`src/rtl/alu_mem_demux_pkg.sv`:
```
// Shared definitions for the ALU / memory operand demultiplexer.
// Default widths and the branch-select encoding used on dmx.
package alu_mem_demux_pkg;

  localparam int DATA_W = 32;
  localparam int CNT_W  = 8;

  typedef enum logic {
    SEL_ALU = 1'b0,
    SEL_MEM = 1'b1
  } sel_e;

endpackage

```
`src/rtl/alu_mem_demux_if.sv`:
```
// Bus between the first pipeline buffer / controller and the demux.
// master: the producer side (drives select, valid and data, observes results).
// slave:  the demux itself.
interface alu_mem_demux_if #(
  parameter int DATA_W = alu_mem_demux_pkg::DATA_W,
  parameter int CNT_W  = alu_mem_demux_pkg::CNT_W
) ();
  import alu_mem_demux_pkg::*;

  sel_e              dmx;
  logic              in_valid;
  logic [DATA_W-1:0] data_in;
  logic [DATA_W-1:0] out_alu;
  logic              out_alu_valid;
  logic [DATA_W-1:0] out_mem;
  logic              out_mem_valid;
  logic [CNT_W-1:0]  alu_count;
  logic [CNT_W-1:0]  mem_count;

  modport master (
    output dmx, in_valid, data_in,
    input  out_alu, out_alu_valid, out_mem, out_mem_valid, alu_count, mem_count
  );

  modport slave (
    input  dmx, in_valid, data_in,
    output out_alu, out_alu_valid, out_mem, out_mem_valid, alu_count, mem_count
  );

endinterface

```
`src/rtl/alu_mem_demux_sat_counter.sv`:
```
// Saturating up-counter: counts inc pulses, sticks at all-ones, never wraps.
module sat_counter #(
  parameter int CNT_W = alu_mem_demux_pkg::CNT_W
) (
  input  logic             clk,
  input  logic             rst,
  input  logic             inc,
  output logic [CNT_W-1:0] count
);

  logic [CNT_W-1:0] count_reg;

  // Increment on request unless already saturated.
  always_ff @(posedge clk or posedge rst) begin
    if (rst) begin
      count_reg <= '0;
    end else if (inc && (count_reg != {CNT_W{1'b1}})) begin
      count_reg <= count_reg + 1'b1;
    end
  end

  assign count = count_reg;

endmodule

```
`src/rtl/alu_mem_demux.sv`:
```
// Registered 1-to-2 demux routing buffered operand A to the ALU or the
// data-memory address path, with per-branch valid strobes and saturating
// transfer counters.
// Optional feature macro: ALU_MEM_DEMUX_HOLD_EN -- when defined the
// unselected data output keeps its last value; otherwise any data output
// whose valid goes low is cleared to 0.
module alu_mem_demux #(
  parameter int DATA_W = alu_mem_demux_pkg::DATA_W,
  parameter int CNT_W  = alu_mem_demux_pkg::CNT_W
) (
  input  logic          clk,
  input  logic          rst,
  alu_mem_demux_if.slave bus
);
  import alu_mem_demux_pkg::*;

  logic [DATA_W-1:0] out_alu_reg;
  logic [DATA_W-1:0] out_mem_reg;
  logic              alu_valid_reg;
  logic              mem_valid_reg;

  // dmx only matters when qualified by in_valid.
  logic take_alu;
  logic take_mem;
  assign take_alu = bus.in_valid && (bus.dmx == SEL_ALU);
  assign take_mem = bus.in_valid && (bus.dmx == SEL_MEM);

  // Valid strobes: at most one branch can be selected per transfer.
  always_ff @(posedge clk or posedge rst) begin
    if (rst) begin
      alu_valid_reg <= 1'b0;
      mem_valid_reg <= 1'b0;
    end else begin
      alu_valid_reg <= take_alu;
      mem_valid_reg <= take_mem;
    end
  end

`ifdef ALU_MEM_DEMUX_HOLD_EN
  // Data registers load only on their own transfer; stale value otherwise.
  always_ff @(posedge clk or posedge rst) begin
    if (rst) begin
      out_alu_reg <= '0;
      out_mem_reg <= '0;
    end else begin
      if (take_alu) out_alu_reg <= bus.data_in;
      if (take_mem) out_mem_reg <= bus.data_in;
    end
  end
`else
  // Data registers are zero whenever their valid is low.
  always_ff @(posedge clk or posedge rst) begin
    if (rst) begin
      out_alu_reg <= '0;
      out_mem_reg <= '0;
    end else begin
      out_alu_reg <= take_alu ? bus.data_in : '0;
      out_mem_reg <= take_mem ? bus.data_in : '0;
    end
  end
`endif

  sat_counter #(.CNT_W(CNT_W)) u_alu_cnt (
    .clk   (clk),
    .rst   (rst),
    .inc   (take_alu),
    .count (bus.alu_count)
  );

  sat_counter #(.CNT_W(CNT_W)) u_mem_cnt (
    .clk   (clk),
    .rst   (rst),
    .inc   (take_mem),
    .count (bus.mem_count)
  );

  assign bus.out_alu       = out_alu_reg;
  assign bus.out_mem       = out_mem_reg;
  assign bus.out_alu_valid = alu_valid_reg;
  assign bus.out_mem_valid = mem_valid_reg;

endmodule

```
`src/flat_wrapper.sv`:
```
// flat-port wrapper written by rule: the top's interface ports become plain ports
module alu_mem_demux_flat import alu_mem_demux_pkg::*;
#(
  parameter int DATA_W = alu_mem_demux_pkg::DATA_W,
  parameter int CNT_W  = alu_mem_demux_pkg::CNT_W
)
  (clk, rst, bus_dmx, bus_in_valid, bus_data_in, bus_out_alu, bus_out_alu_valid, bus_out_mem, bus_out_mem_valid, bus_alu_count, bus_mem_count);
  alu_mem_demux_if #(.DATA_W(DATA_W), .CNT_W(CNT_W)) bus_i ();
  input  logic clk;
  input  logic rst;
  input wire logic [$bits(bus_i.dmx)-1:0] bus_dmx;
  input wire logic [$bits(bus_i.in_valid)-1:0] bus_in_valid;
  input wire logic [$bits(bus_i.data_in)-1:0] bus_data_in;
  output wire logic [$bits(bus_i.out_alu)-1:0] bus_out_alu;
  output wire logic [$bits(bus_i.out_alu_valid)-1:0] bus_out_alu_valid;
  output wire logic [$bits(bus_i.out_mem)-1:0] bus_out_mem;
  output wire logic [$bits(bus_i.out_mem_valid)-1:0] bus_out_mem_valid;
  output wire logic [$bits(bus_i.alu_count)-1:0] bus_alu_count;
  output wire logic [$bits(bus_i.mem_count)-1:0] bus_mem_count;
  assign bus_i.dmx = bus_dmx;
  assign bus_i.in_valid = bus_in_valid;
  assign bus_i.data_in = bus_data_in;
  assign bus_out_alu = bus_i.out_alu;
  assign bus_out_alu_valid = bus_i.out_alu_valid;
  assign bus_out_mem = bus_i.out_mem;
  assign bus_out_mem_valid = bus_i.out_mem_valid;
  assign bus_alu_count = bus_i.alu_count;
  assign bus_mem_count = bus_i.mem_count;
  alu_mem_demux #(.DATA_W(DATA_W), .CNT_W(CNT_W)) u_core (.clk(clk), .rst(rst), .bus(bus_i));
endmodule
```
`config.mk`:
```
export PLATFORM = asap7
export DESIGN_NAME = alu_mem_demux_flat
export DESIGN_NICKNAME = d
export VERILOG_FILES = /design/src/rtl/alu_mem_demux_pkg.sv /design/src/rtl/alu_mem_demux_if.sv /design/src/rtl/alu_mem_demux_sat_counter.sv /design/src/rtl/alu_mem_demux.sv /design/src/flat_wrapper.sv
export SDC_FILE = /design/constraint.sdc
export NUM_CORES = 1
export LEC_CHECK = 0
export ABC_AREA = 0
export BUFFER_PORTS_ARGS = -buffer_cell BUFx3_ASAP7_75t_R
export CORE_MARGIN = 0.5
export CORE_UTILIZATION = 56
export CORNER = BC
export DETAILED_ROUTE_END_ITERATION = 8
export PLACE_DENSITY = 0.87
export SYNTH_ARGS = -nofsm -noshare
export SYNTH_HDL_FRONTEND = slang
export SYNTH_SLANG_ARGS = --single-unit
```
`constraint.sdc`:
```
# times in ps, capacitances in fF
create_clock -name clk -period 265 [get_ports clk]
set_input_delay 13.25 -clock clk [delete_from_list [all_inputs] [get_ports clk]]
set_output_delay 13.25 -clock clk [all_outputs]
set_load 1 [all_outputs]
```
==> summary.md, run 1 <==
| Metric | Value |
|---|---|
| I/O pins | between 100 and 150 |
| Root Buffer | BUFx2 |
| GRT Util Overall | a little over an eighth |
| Slowest cell on the critical path | DFFASRHQNx1 |
| Diode count | 0 |
| RSZ-0062 raised after global routing | no |
| Vert. Die Dim | 10.1 um |
| Synth Area per Inst | ~0.16 um^2 |
| WL final | about 1.1 mm |
| Vias in the first global route | between 3,000 and 4,000 |
| CP max FO | 6 |
| Seq cells post-synth | between 80 and 90 |
| First-pass GRT wire length | between 1.5 and 2 mm |
| Seq/Total Area, Yosys | between 60% and 70% |
| Fin crit share | about two thirds |
| Maxcap violations | 0 |
| CP Data Required Time | slightly above 300 ps |
| Count of clock tree sinks | about 80 |
| TritonCTS Buffers | 9 |
| Area contributors post-synth | DFFASRHQNx1 67%, AND3x1 12%, INVx1 8.1% |
| Post-DP HPWL | roughly 600 um |
| Detail Route Antenna Nets | 0 |
| DRT Pass-1 Iters | 3 |
| Slew Viols, Final | 0 |
| Slew @ Worst Pin | between 100 and 150 ps |
| Die ar. | 102 um^2 |
| Most common cell in the netlist | INVx1 |
| Drt first-iter violations | 80 |
| Reg clk slew, reported paths | 31 ps |
| Fin. Hold Viols | 0 |
| Filler Cell Count | 230 |
| Routed vias/inst | 5.72 |
| Total power divided by cell area | 14,400 mW/mm^2 |
| Dpl cell area | roughly 60 um^2 |
| Clock Skew | approximately 3.6 ps |
| Relative slew margins | roughly 60% |
| Die width | between 10 and 15 um |
| F_max | 5590 MHz |
| M4 WL | 151 um |
| Critical Path, Cell by Cell | OR4x1, NOR2x1, NOR3x1, XNOR2x2 |
| H-Tree Depth | 3 |
| DP Cell Count | between 500 and 600 |
| FFs w/ async S/R, synth | between 90% and 100% |
| Largest net degree at the start of global routing | 53 |
| Final Worst Setup Slack | around 86 ps |
| Yosys cell types | 24 |
| Slowest stage delay, CP | 64 ps |
| Residual DRC count | 0 |
| Outcome | complete, no violations |
| Peak supply drop | 3.82 mV |
| DR WL/cell | around 1.6 um |
| Mapped Cells | slightly below 300 |
| Post-Layout Inst Area | a little over 70 um^2 |
| Leakage Power | 34.6 nW |
| Input/output buffers | 117 |
| Pre-CTS setup slack | 90.5 ps |
| Core area | ~81 um^2 |
| Vias | approximately 4,000 |
| Clock Latency Late Sink | 47 ps |
| Final Non-Filler Cells | roughly 700 |
| Starting Density | between 50% and 60% |
| Clock Tree Buf Depth | 2 |
| WL M2 | between 300 and 400 um |
| Gp weighted congestion | roughly 0.55 |
| Layout net count | 660 |
| Clock period minus worst slack | between 150 and 200 ps |
| Fraction of layout cells with a size suffix above 1 | 45.9% |
| Syn Std Cell Area | ~47 um^2 |
| Post-synth top cells | 86 x INVx1, 82 x DFFASRHQNx1, 64 x AND3x1, 13 x BUFx2, 5 x XNOR2x2 |
| CTS tree | built |
| Ys flop type | DFFASRHQNx1 |
| WL M3 | between 600 and 700 um |
| Warnings, synthesis | 1 |
| Final setup TNS | 0 ps |
| Setup Viol. Count Final | 0 |
| Post-CTS sizing | 0 |
| Crit Path Category | reg2reg |
| Area growth syn-to-layout | 56.1% |
| Critical path data arrival time | approximately 220 ps |
| Total congestion overflow | 0 |
| Crit end category | flip-flop |
| Post-synth top area cell | DFFASRHQNx1 |
| Num rows | 33 |
| Worst setup SP type | flip-flop |
| Share of the synthesized area in the top cell type | approximately two thirds |
| Min-delay worst type | in2reg |
[metal layers]
metal	GRT usage (%)	vias to the layer above	share of wire (%)
M5	4.22	0	3.8
M4	5.20	68	13
M3	30.1	365	56
M7	0	-	0
M1	-	1453	-
M2	25.7	2089	27
M6	0	0	0
[cells by family (layout without fill, tap and decap cells)]
| group | count (synthesis) | after routing | share of synthesized area [%] |
|---|---|---|---|
| buffers and inverters | 102 | 358 | 10.6 |
| DFF | 82 | 82 | 66.8 |
| xor gates and xnor gates | 6 | 6 | 2.10 |
| other | 1 | 82 | 0.0940 |
| AOI/OAI and AO/OA | 12 | 12 | 3.01 |
| and+or+nand+nor | 89 | 89 | 17.4 |
[what timing repair did]
item / 4_1_cts / 5_1_grt
hold buffers: 113 / 21
setup buffers: 0 / 0
hold endpoints to repair: 100 / 47
[through the flow]
step	hold WS (ps)	utilization [%]	total power, mW
2_1_floorplan	13.1	-	0.646
3_3_place_gp	25.1	76.2	0.755
3_5_place_dp	25.4	76.2	0.761
4_1_cts	-25.7	88.0	1.03
5_1_grt	6.90	89.9	1.08
6_report	8.47	89.9	1.05
[critical path: cells and delay by family, from the launching register on]
kind	cells	cell delay (ps)
xor gates and xnor gates	1	24
DFF	1	64
and+or+nand+nor	3	80
[power by group]
group / switching, mW / total [mW] / internal, mW
clock network: 0.160 / 0.250 / 0.0893
registers: 0.0616 / 0.463 / 0.401
logic: 0.146 / 0.337 / 0.191
total: 0.368 / 1.05 / 0.682
[worst paths after layout]
kind,slack [ps],cells after the start,start,end
max,86,4,u_core.u_alu_cnt.count[3]$_DFFE_PP0P_,u_core.u_alu_cnt.count[4]$_DFFE_PP0P_
min,8,5,bus_data_in[30],u_core.bus.out_mem[30]$_DFF_PP0_
max reg2reg,86,4,u_core.u_alu_cnt.count[3]$_DFFE_PP0P_,u_core.u_alu_cnt.count[4]$_DFFE_PP0P_
min reg2reg,40,1,u_core.u_mem_cnt.count[7]$_DFFE_PP0P_,u_core.u_mem_cnt.count[7]$_DFFE_PP0P_
max in group asynchronous,172,5,rst,u_core.bus.out_alu_valid$_DFF_PP0_
min in group asynchronous,12,4,rst,u_core.u_mem_cnt.count[2]$_DFFE_PP0P_
[placed cells by master (no fill, tap or decap), types with 2 or more instances in the layout]
master,n
BUFx2,145
BUFx3,120
INVx1,85
DFFASRHQNx1,82
TIEHIx1,82
AND3x1,64
XNOR2x2,5
OR3x1,4
OR4x1,4
NAND2x1,4
OA21x2,4
AOI21x1,4
NOR2x1,3
OR2x2,3
NOR3x1,3
INVx3,3
INVx2,2
AND2x2,2
[layout make-up]
class / instances / area [um^2] / area share (%)
clock inverter: 4 / 0.306 / 0.421
timing repair buffer: 255 / 20.4 / 28.1
clock buffer: 12 / 1.04 / 1.42
multi-input combinational: 107 / 10.5 / 14.4
inverter: 87 / 3.83 / 5.28
tie: 82 / 3.59 / 4.94
tap: 66 / 1.92 / 2.65
sequential: 82 / 31.1 / 42.8
Power figures use the tool's default switching activity.
==> run 2: changes to the inputs <==
--- a/config.mk
+++ b/config.mk
@@ -8,10 +8,10 @@
 export ABC_AREA = 0
 export BUFFER_PORTS_ARGS = -buffer_cell BUFx3_ASAP7_75t_R
 export CORE_MARGIN = 0.5
-export CORE_UTILIZATION = 56
+export CORE_UTILIZATION = 52
 export CORNER = BC
 export DETAILED_ROUTE_END_ITERATION = 8
-export PLACE_DENSITY = 0.87
+export PLACE_DENSITY = 0.82
 export SYNTH_ARGS = -nofsm -noshare
 export SYNTH_HDL_FRONTEND = slang
 export SYNTH_SLANG_ARGS = --single-unit
==> constraint.sdc (replaced) <==
# times in ps, capacitances in fF
create_clock -name clk -period 170 [get_ports clk]
set_input_delay 8.5 -clock clk [delete_from_list [all_inputs] [get_ports clk]]
set_output_delay 8.5 -clock clk [all_outputs]
set_load 1 [all_outputs]
==> run 2 against run 1 <==
Clock power is 87% higher. Core utilization is 3.3 points lower. Global-route usage is 1.3 points lower. Combinational power is 90% higher. Die area is 6.9% higher. Non-clock buffer count is 19 higher. Power is 70% higher. Register-to-register slack worse by 82 ps. Critical path type unchanged.
==> summary.md, run 2 (synthesis results as in run 1) <==
| Metric | Value |
|---|---|
| Outcome | complete, no violations |
| Post-CTS sizing | 0 (unchanged) |
| Clock Latency Late Sink | 47 ps (about the same) |
| Total congestion overflow | 0 (unchanged) |
| Input/output buffers | 117 (unchanged) |
| Residual DRC count | 0 (unchanged) |
| Most frequent cells in the layout | 148 x BUFx2, 135 x BUFx3, 85 x INVx1 |
| Detail Route Antenna Nets | 0 (unchanged) |
| Total power divided by cell area | 23,900 mW/mm^2 (+65%) |
| Num rows | 34 (+3.0%) |
| Clock Skew | 4.66 ps (+1.03 ps) |
| Root Buffer | BUFx2 |
| First-pass GRT wire length | 1.69 mm (+0.83%) |
| Area growth syn-to-layout | 60.5% |
| I/O pins | 118 (unchanged) |
| Count of clock tree sinks | 82 (unchanged) |
| DR WL/cell | 1.59 um (-3.6%) |
| Utilization after layout | 86.6% (-3.3 points) |
| Critical path data arrival time | 198 ps (-18 ps) |
| M2 usage | 24.5% (-1.2 points) |
| Die width | 10.5 um (+3.4%) |
| CP max FO | 5 (-1) |
| Reg clk slew, reported paths | 29 ps (-2 ps) |
| Busiest metal layer after global routing | M3 |
| H-Tree Depth | 3 (unchanged) |
| Clock period minus worst slack | 166 ps (-13.1 ps) |
| Starting Density | 54.0% (-3.6 points) |
| DRT Pass-1 Iters | 4 (+1) |
| Worst setup SP type | flip-flop |
| Slew @ Worst Pin | 124 ps (-2.96 ps) |
| Crit Path Category | reg2reg |
| Die ar. | 109 um^2 (+6.9%) |
| Min-delay worst type | in2async |
| WL M3 | 646 um (+1.6%) |
| CTS tree | built |
| Vias | 3,961 (-0.35%) |
| Crit end category | flip-flop |
| Peak supply drop | 9.97 mV (+160%) |
| M4 WL | 134 um (-11%) |
| Worst Setup SP | u_core.u_alu_cnt.count[1]$_DFFE_PP0P_ |
| Drt first-iter violations | 95 (+19%) |
| TritonCTS Buffers | 9 (unchanged) |
| Clock Tree Buf Depth | 2 (unchanged) |
| WL final | 1.14 mm (-0.70%) |
| Routed vias/inst | 5.53 (-3.3%) |
| Vert. Die Dim | 10.5 um (+3.4%) |
| Leading cell type in the layout, fill and taps excluded | BUFx2 |
| CP Data Required Time | 202 ps (-100 ps) |
| Fin crit share | 97.6% (+30 points) |
| Largest net degree at the start of global routing | 83 (+57%) |
| GRT Util Overall | 12.0% (-1.3 points) |
| Relative slew margins | 61.4% (+0.93 points) |
| Slew Viols, Final | 0 (unchanged) |
| Fraction of layout cells with a size suffix above 1 | 47.5% (+1.6 points) |
| WL M2 | 308 um (-1.3%) |
| M3 global-route usage | 27.0% (-3.1 points) |
| RSZ-0062 raised after global routing | no |
| Worst flop-to-flop path startpoint | u_core.u_alu_cnt.count[1]$_DFFE_PP0P_ |
| Core area | 86.3 um^2 (+6.7%) |
| M4 GRT Util | 2.76% (-2.4 points) |
| Fin. Hold Viols | 0 (unchanged) |
| Post-DP HPWL | 626 um (+4.4%) |
| Maxcap violations | 0 (unchanged) |
| Leakage Power | 36.2 nW (+4.7%) |
| Gp weighted congestion | 0.527 (-3.8%) |
| F_max | 6030 MHz (+7.9%) |
| Vias in the first global route | 3,844 (+6.0%) |
| Layout net count | 679 (+2.9%) |
| Diode count | 0 (unchanged) |
| Setup Viol. Count Final | 0 (unchanged) |
| Final setup TNS | 0 ps (unchanged) |
[run 2: cell count changes in the layout (fill, tap and decap cells not counted)]
cell | before | now
BUFx8 | 0 | 2
BUFx2 | 145 | 148
BUFx12 | 1 | 2
INVx5 | 0 | 1
BUFx3 | 120 | 135
INVx3 | 3 | 0
[run 2: report_power, final]
part	internal [mW]	switching, mW
logic	0.359	0.281
registers	0.626	0.0513
clock network	0.220	0.248
[run 2: path summary, 6_finish.rpt]
check	endpoint	slack, ps	depth (start not counted)
setup / recovery	u_core.u_alu_cnt.count[6]$_DFFE_PP0P_	4	4
hold / removal	u_core.bus.out_alu[22]$_DFF_PP0_	2	5
setup reg to reg	u_core.u_alu_cnt.count[6]$_DFFE_PP0P_	4	4
hold reg to reg	u_core.u_mem_cnt.count[7]$_DFFE_PP0P_	40	1
max in group asynchronous	u_core.bus.out_mem[6]$_DFF_PP0_	126	5
min in group clk	u_core.bus.out_alu[3]$_DFF_PP0_	4	5
[run 2: repair_timing]
action | in CTS | in global routing
endpoints found under the hold margin | 151 | 98
setup buffers | 0 | 1
endpoints found under the setup margin | 0 | 1
hold buffers | 116 | 22
[run 2: per-stage QoR]
step	total power [mW]	hold slack (ps)	worst slack, ps	cell area (um^2)	std cells
after CTS	1.76	-30.5	3.19	73.0	693
final	1.79	2.34	4.07	74.7	716
after global routing	1.83	2.17	1.55	74.7	716
after floorplan	1.01	8.37	0.692	50.1	373
after global placement	1.25	20.4	8.10	62.8	561
after detailed placement	1.25	20.6	6.48	62.8	561
[run 2: final cells by class]
class                           count  area [um^2]
Clock buffer                       14         1.55
Clock inverter                      2        0.190
Fill cell                         329         11.5
Inverter                           87         3.83
Multi-Input combinational cell    107         10.5
Sequential cell                    82         31.1
Tap cell                           68         1.98
Tie cell                           82         3.59
Timing Repair Buffer              274         22.0
[run 2: per-layer routing]
layer,vias up,part of all wire (%)
M1,1490,-
M2,2058,27
M3,337,57
M4,76,12
M5,0,4.1
M6,0,0
M7,-,0
[run 2: worst max-delay path, cell delays in order (launching register included)]
cell and delay (ps):
DFFASRHQNx1 47, OR3x1 28, OR3x2 33, OR4x2 33, AOI22x1 11
==> run 3: changes to the inputs <==
--- a/config.mk
+++ b/config.mk
@@ -8,10 +8,10 @@
 export ABC_AREA = 0
 export BUFFER_PORTS_ARGS = -buffer_cell BUFx3_ASAP7_75t_R
 export CORE_MARGIN = 0.5
-export CORE_UTILIZATION = 52
+export CORE_UTILIZATION = 47
 export CORNER = BC
 export DETAILED_ROUTE_END_ITERATION = 8
-export PLACE_DENSITY = 0.82
+export PLACE_DENSITY = 0.78
 export SYNTH_ARGS = -nofsm -noshare
 export SYNTH_HDL_FRONTEND = slang
 export SYNTH_SLANG_ARGS = --single-unit
==> constraint.sdc (replaced) <==
# times in ps, capacitances in fF
create_clock -name clk -period 150 [get_ports clk]
set_input_delay 7.5 -clock clk [delete_from_list [all_inputs] [get_ports clk]]
set_output_delay 7.5 -clock clk [all_outputs]
set_load 1 [all_outputs]
==> run 3 against run 2 <==
The run now ends with negative setup slack unresolved. Critical path depth is the same. Clock power grew 17%. Clock skew grew 0.79 ps. First-iteration DRC count shrank 11%. Via count shrank 1.4%. Wire length shrank 5.2%.
==> summary.md, run 3 (synthesis results as in run 1) <==
| Metric | Value |
|---|---|
| Setup Viol. Count Final | 5 (+5) |
| Die ar. | 120 um^2 (+9.6%) |
| Vert. Die Dim | 11.0 um (+4.7%) |
| Count of clock tree sinks | 82 (unchanged) |
| Input/output buffers | 117 (unchanged) |
| Hold WS | 2.28 ps (-0.0557 ps) |
| WL final | 1.08 mm (-5.2%) |
| Clock Skew | 5.45 ps (+0.786 ps) |
| DR WL/cell | 1.47 um (-7.4%) |
| Vias in the first global route | 3,881 (+0.96%) |
| CTS tree | built |
| Gp weighted congestion | 0.545 (+3.4%) |
| Relative slew margins | 76.3% (+15 points) |
| CP Data Required Time | 183 ps (-19 ps) |
| Final Worst Setup Slack | -9.93 ps (-14.0 ps) |
| Maxcap violations | 0 (unchanged) |
| WL M3 | 607 um (-6.0%) |
| Core area | 96.1 um^2 (+11%) |
| Post-DP HPWL | 653 um (+4.3%) |
| Critical path data arrival time | 193 ps (-5 ps) |
| CP max FO | 5 (unchanged) |
| Residual DRC count | 0 (unchanged) |
| Detail Route Antenna Nets | 0 (unchanged) |
| Peak supply drop | 8.14 mV (-18%) |
| Pwr Total | 2.08 mW (+17%) |
| Crit end category | flip-flop |
| Fin. Hold Viols | 0 (unchanged) |
| Area growth syn-to-layout | 63.7% |
| Min-delay worst type | in2async |
| Die width | 11.0 um (+4.7%) |
| Failing checks | negative setup slack |
| Diode count | 0 (unchanged) |
| Largest net degree at the start of global routing | 38 (-54%) |
| H-Tree Depth | 3 (unchanged) |
| FF+latch area | 31.1 um^2 (unchanged) |
| Num rows | 36 (+5.9%) |
| Layout net count | 692 (+1.9%) |
| Total power divided by cell area | 27,300 mW/mm^2 (+14%) |
| Most frequent cells in the layout | 151 x BUFx2, 141 x BUFx3, 84 x INVx1 |
| Routed vias/inst | 5.33 (-3.7%) |
| WL M2 | 302 um (-1.9%) |
| Filler Cell Count | 371 (+13%) |
| I/O pins | 118 (unchanged) |
| Utilization after layout | 79.3% (-7.3 points) |
| Clock period minus worst slack | 160 ps (-6.00 ps) |
| GRT Util Overall | 10.9% (-1.1 points) |
| Slew @ Worst Pin | 75.8 ps (-47.8 ps) |
| Crit Path Category | reg2reg |
| DRT Pass-1 Iters | 4 (unchanged) |
| Clock Latency Late Sink | 48 ps (about the same) |
| Outcome | complete, but fails checks |
| Starting Density | 48.5% (-5.5 points) |
| First-pass GRT wire length | 1.70 mm (+0.24%) |
| Fin crit share | 107% (+9.0 points) |
| Worst setup SP type | flip-flop |
| F_max | 6250 MHz (+3.8%) |
| Leading cell type in the layout, fill and taps excluded | BUFx2 |
| Total congestion overflow | 0 (unchanged) |
| Root Buffer | BUFx2 |
| Clock Tree Buf Depth | 2 (unchanged) |
| Slew Viols, Final | 0 (unchanged) |
| Drt first-iter violations | 85 (-11%) |
| TritonCTS Buffers | 9 (unchanged) |
| M4 WL | 121 um (-9.7%) |
| Leakage Power | 37.8 nW (+4.2%) |
| Vias | 3,907 (-1.4%) |
| Final setup TNS | -34.7 ps (-34.7 ps) |
| Area occupied by multi-input gates | 10.5 um^2 (unchanged) |
| RSZ-0062 raised after global routing | yes |
| Reg clk slew, reported paths | 27 ps (-2 ps) |
| Fraction of layout cells with a size suffix above 1 | 48.7% (+1.2 points) |
==> run 3: where the power goes <==
group	switching (mW)	leakage [nW]	internal, mW
Clock	0.276	1.44	0.269
Combinational	0.334	27.4	0.440
Sequential	0.0553	8.89	0.709
Total	0.665	37.8	1.42
==> run 3: worst paths after layout <==
check,from,to,slack (ps),cells after the start
worst min-delay path,rst,u_core.bus.out_mem[0]$_DFF_PP0_,2,5
min in group clk,bus_data_in[19],u_core.bus.out_alu[19]$_DFF_PP0_,3,5
worst min register to register,u_core.u_alu_cnt.count[7]$_DFFE_PP0P_,u_core.u_alu_cnt.count[6]$_DFFE_PP0P_,48,1
worst max register to register,u_core.u_alu_cnt.count[2]$_DFFE_PP0P_,u_core.u_alu_cnt.count[6]$_DFFE_PP0P_,-10,4
worst max-delay path,u_core.u_alu_cnt.count[2]$_DFFE_PP0P_,u_core.u_alu_cnt.count[6]$_DFFE_PP0P_,-10,4
max in group asynchronous,rst,u_core.bus.out_alu[11]$_DFF_PP0_,124,5
==> run 3: metrics by stage <==
stage / instances / instance area (um^2) / worst slack, ps
floorplan: 373 / 50.1 / -16.9
global placement: 572 / 63.7 / -4.08
detailed placement: 572 / 63.7 / -4.72
CTS: 712 / 74.7 / -9.42
global route: 733 / 76.2 / -14.8
finish: 733 / 76.2 / -9.93
==> run 3: metal layers <==
metal	vias to the layer above	share of wire (%)	GRT usage (%)
M7	-	0	0
M6	0	0	0
M1	1516	-	-
M5	2	4.1	4.03
M4	72	11	3.43
M2	2021	28	20.3
M3	296	56	25.3
==> run 3: critical path, cell delays in order (launching register included) <==
cell and delay, ps:
DFFASRHQNx1 47, OR3x1 25, OR3x2 32, OR4x2 31
AOI22x1 11
==> run 3: area by class of cell <==
| type | count | area share (%) |
|---|---|---|
| Timing Repair Buffer | 287 | 30.5 |
| Clock inverter | 2 | 0.230 |
| Tap cell | 72 | 2.75 |
| Inverter | 87 | 5.07 |
| Multi-Input combinational cell | 107 | 13.8 |
| Tie cell | 82 | 4.71 |
| Clock buffer | 14 | 2.16 |
| Sequential cell | 82 | 40.8 |
==> run 3: timing repair <==
action / CTS / global route
hold buffers: 120 / 22
setup endpoints to repair: 7 / 9
gates cloned: 0 / 0
setup buffers: 4 / 0
gates resized for setup: 2 / 1
pin swaps: 5 / 3
hold endpoints to repair: 87 / 19
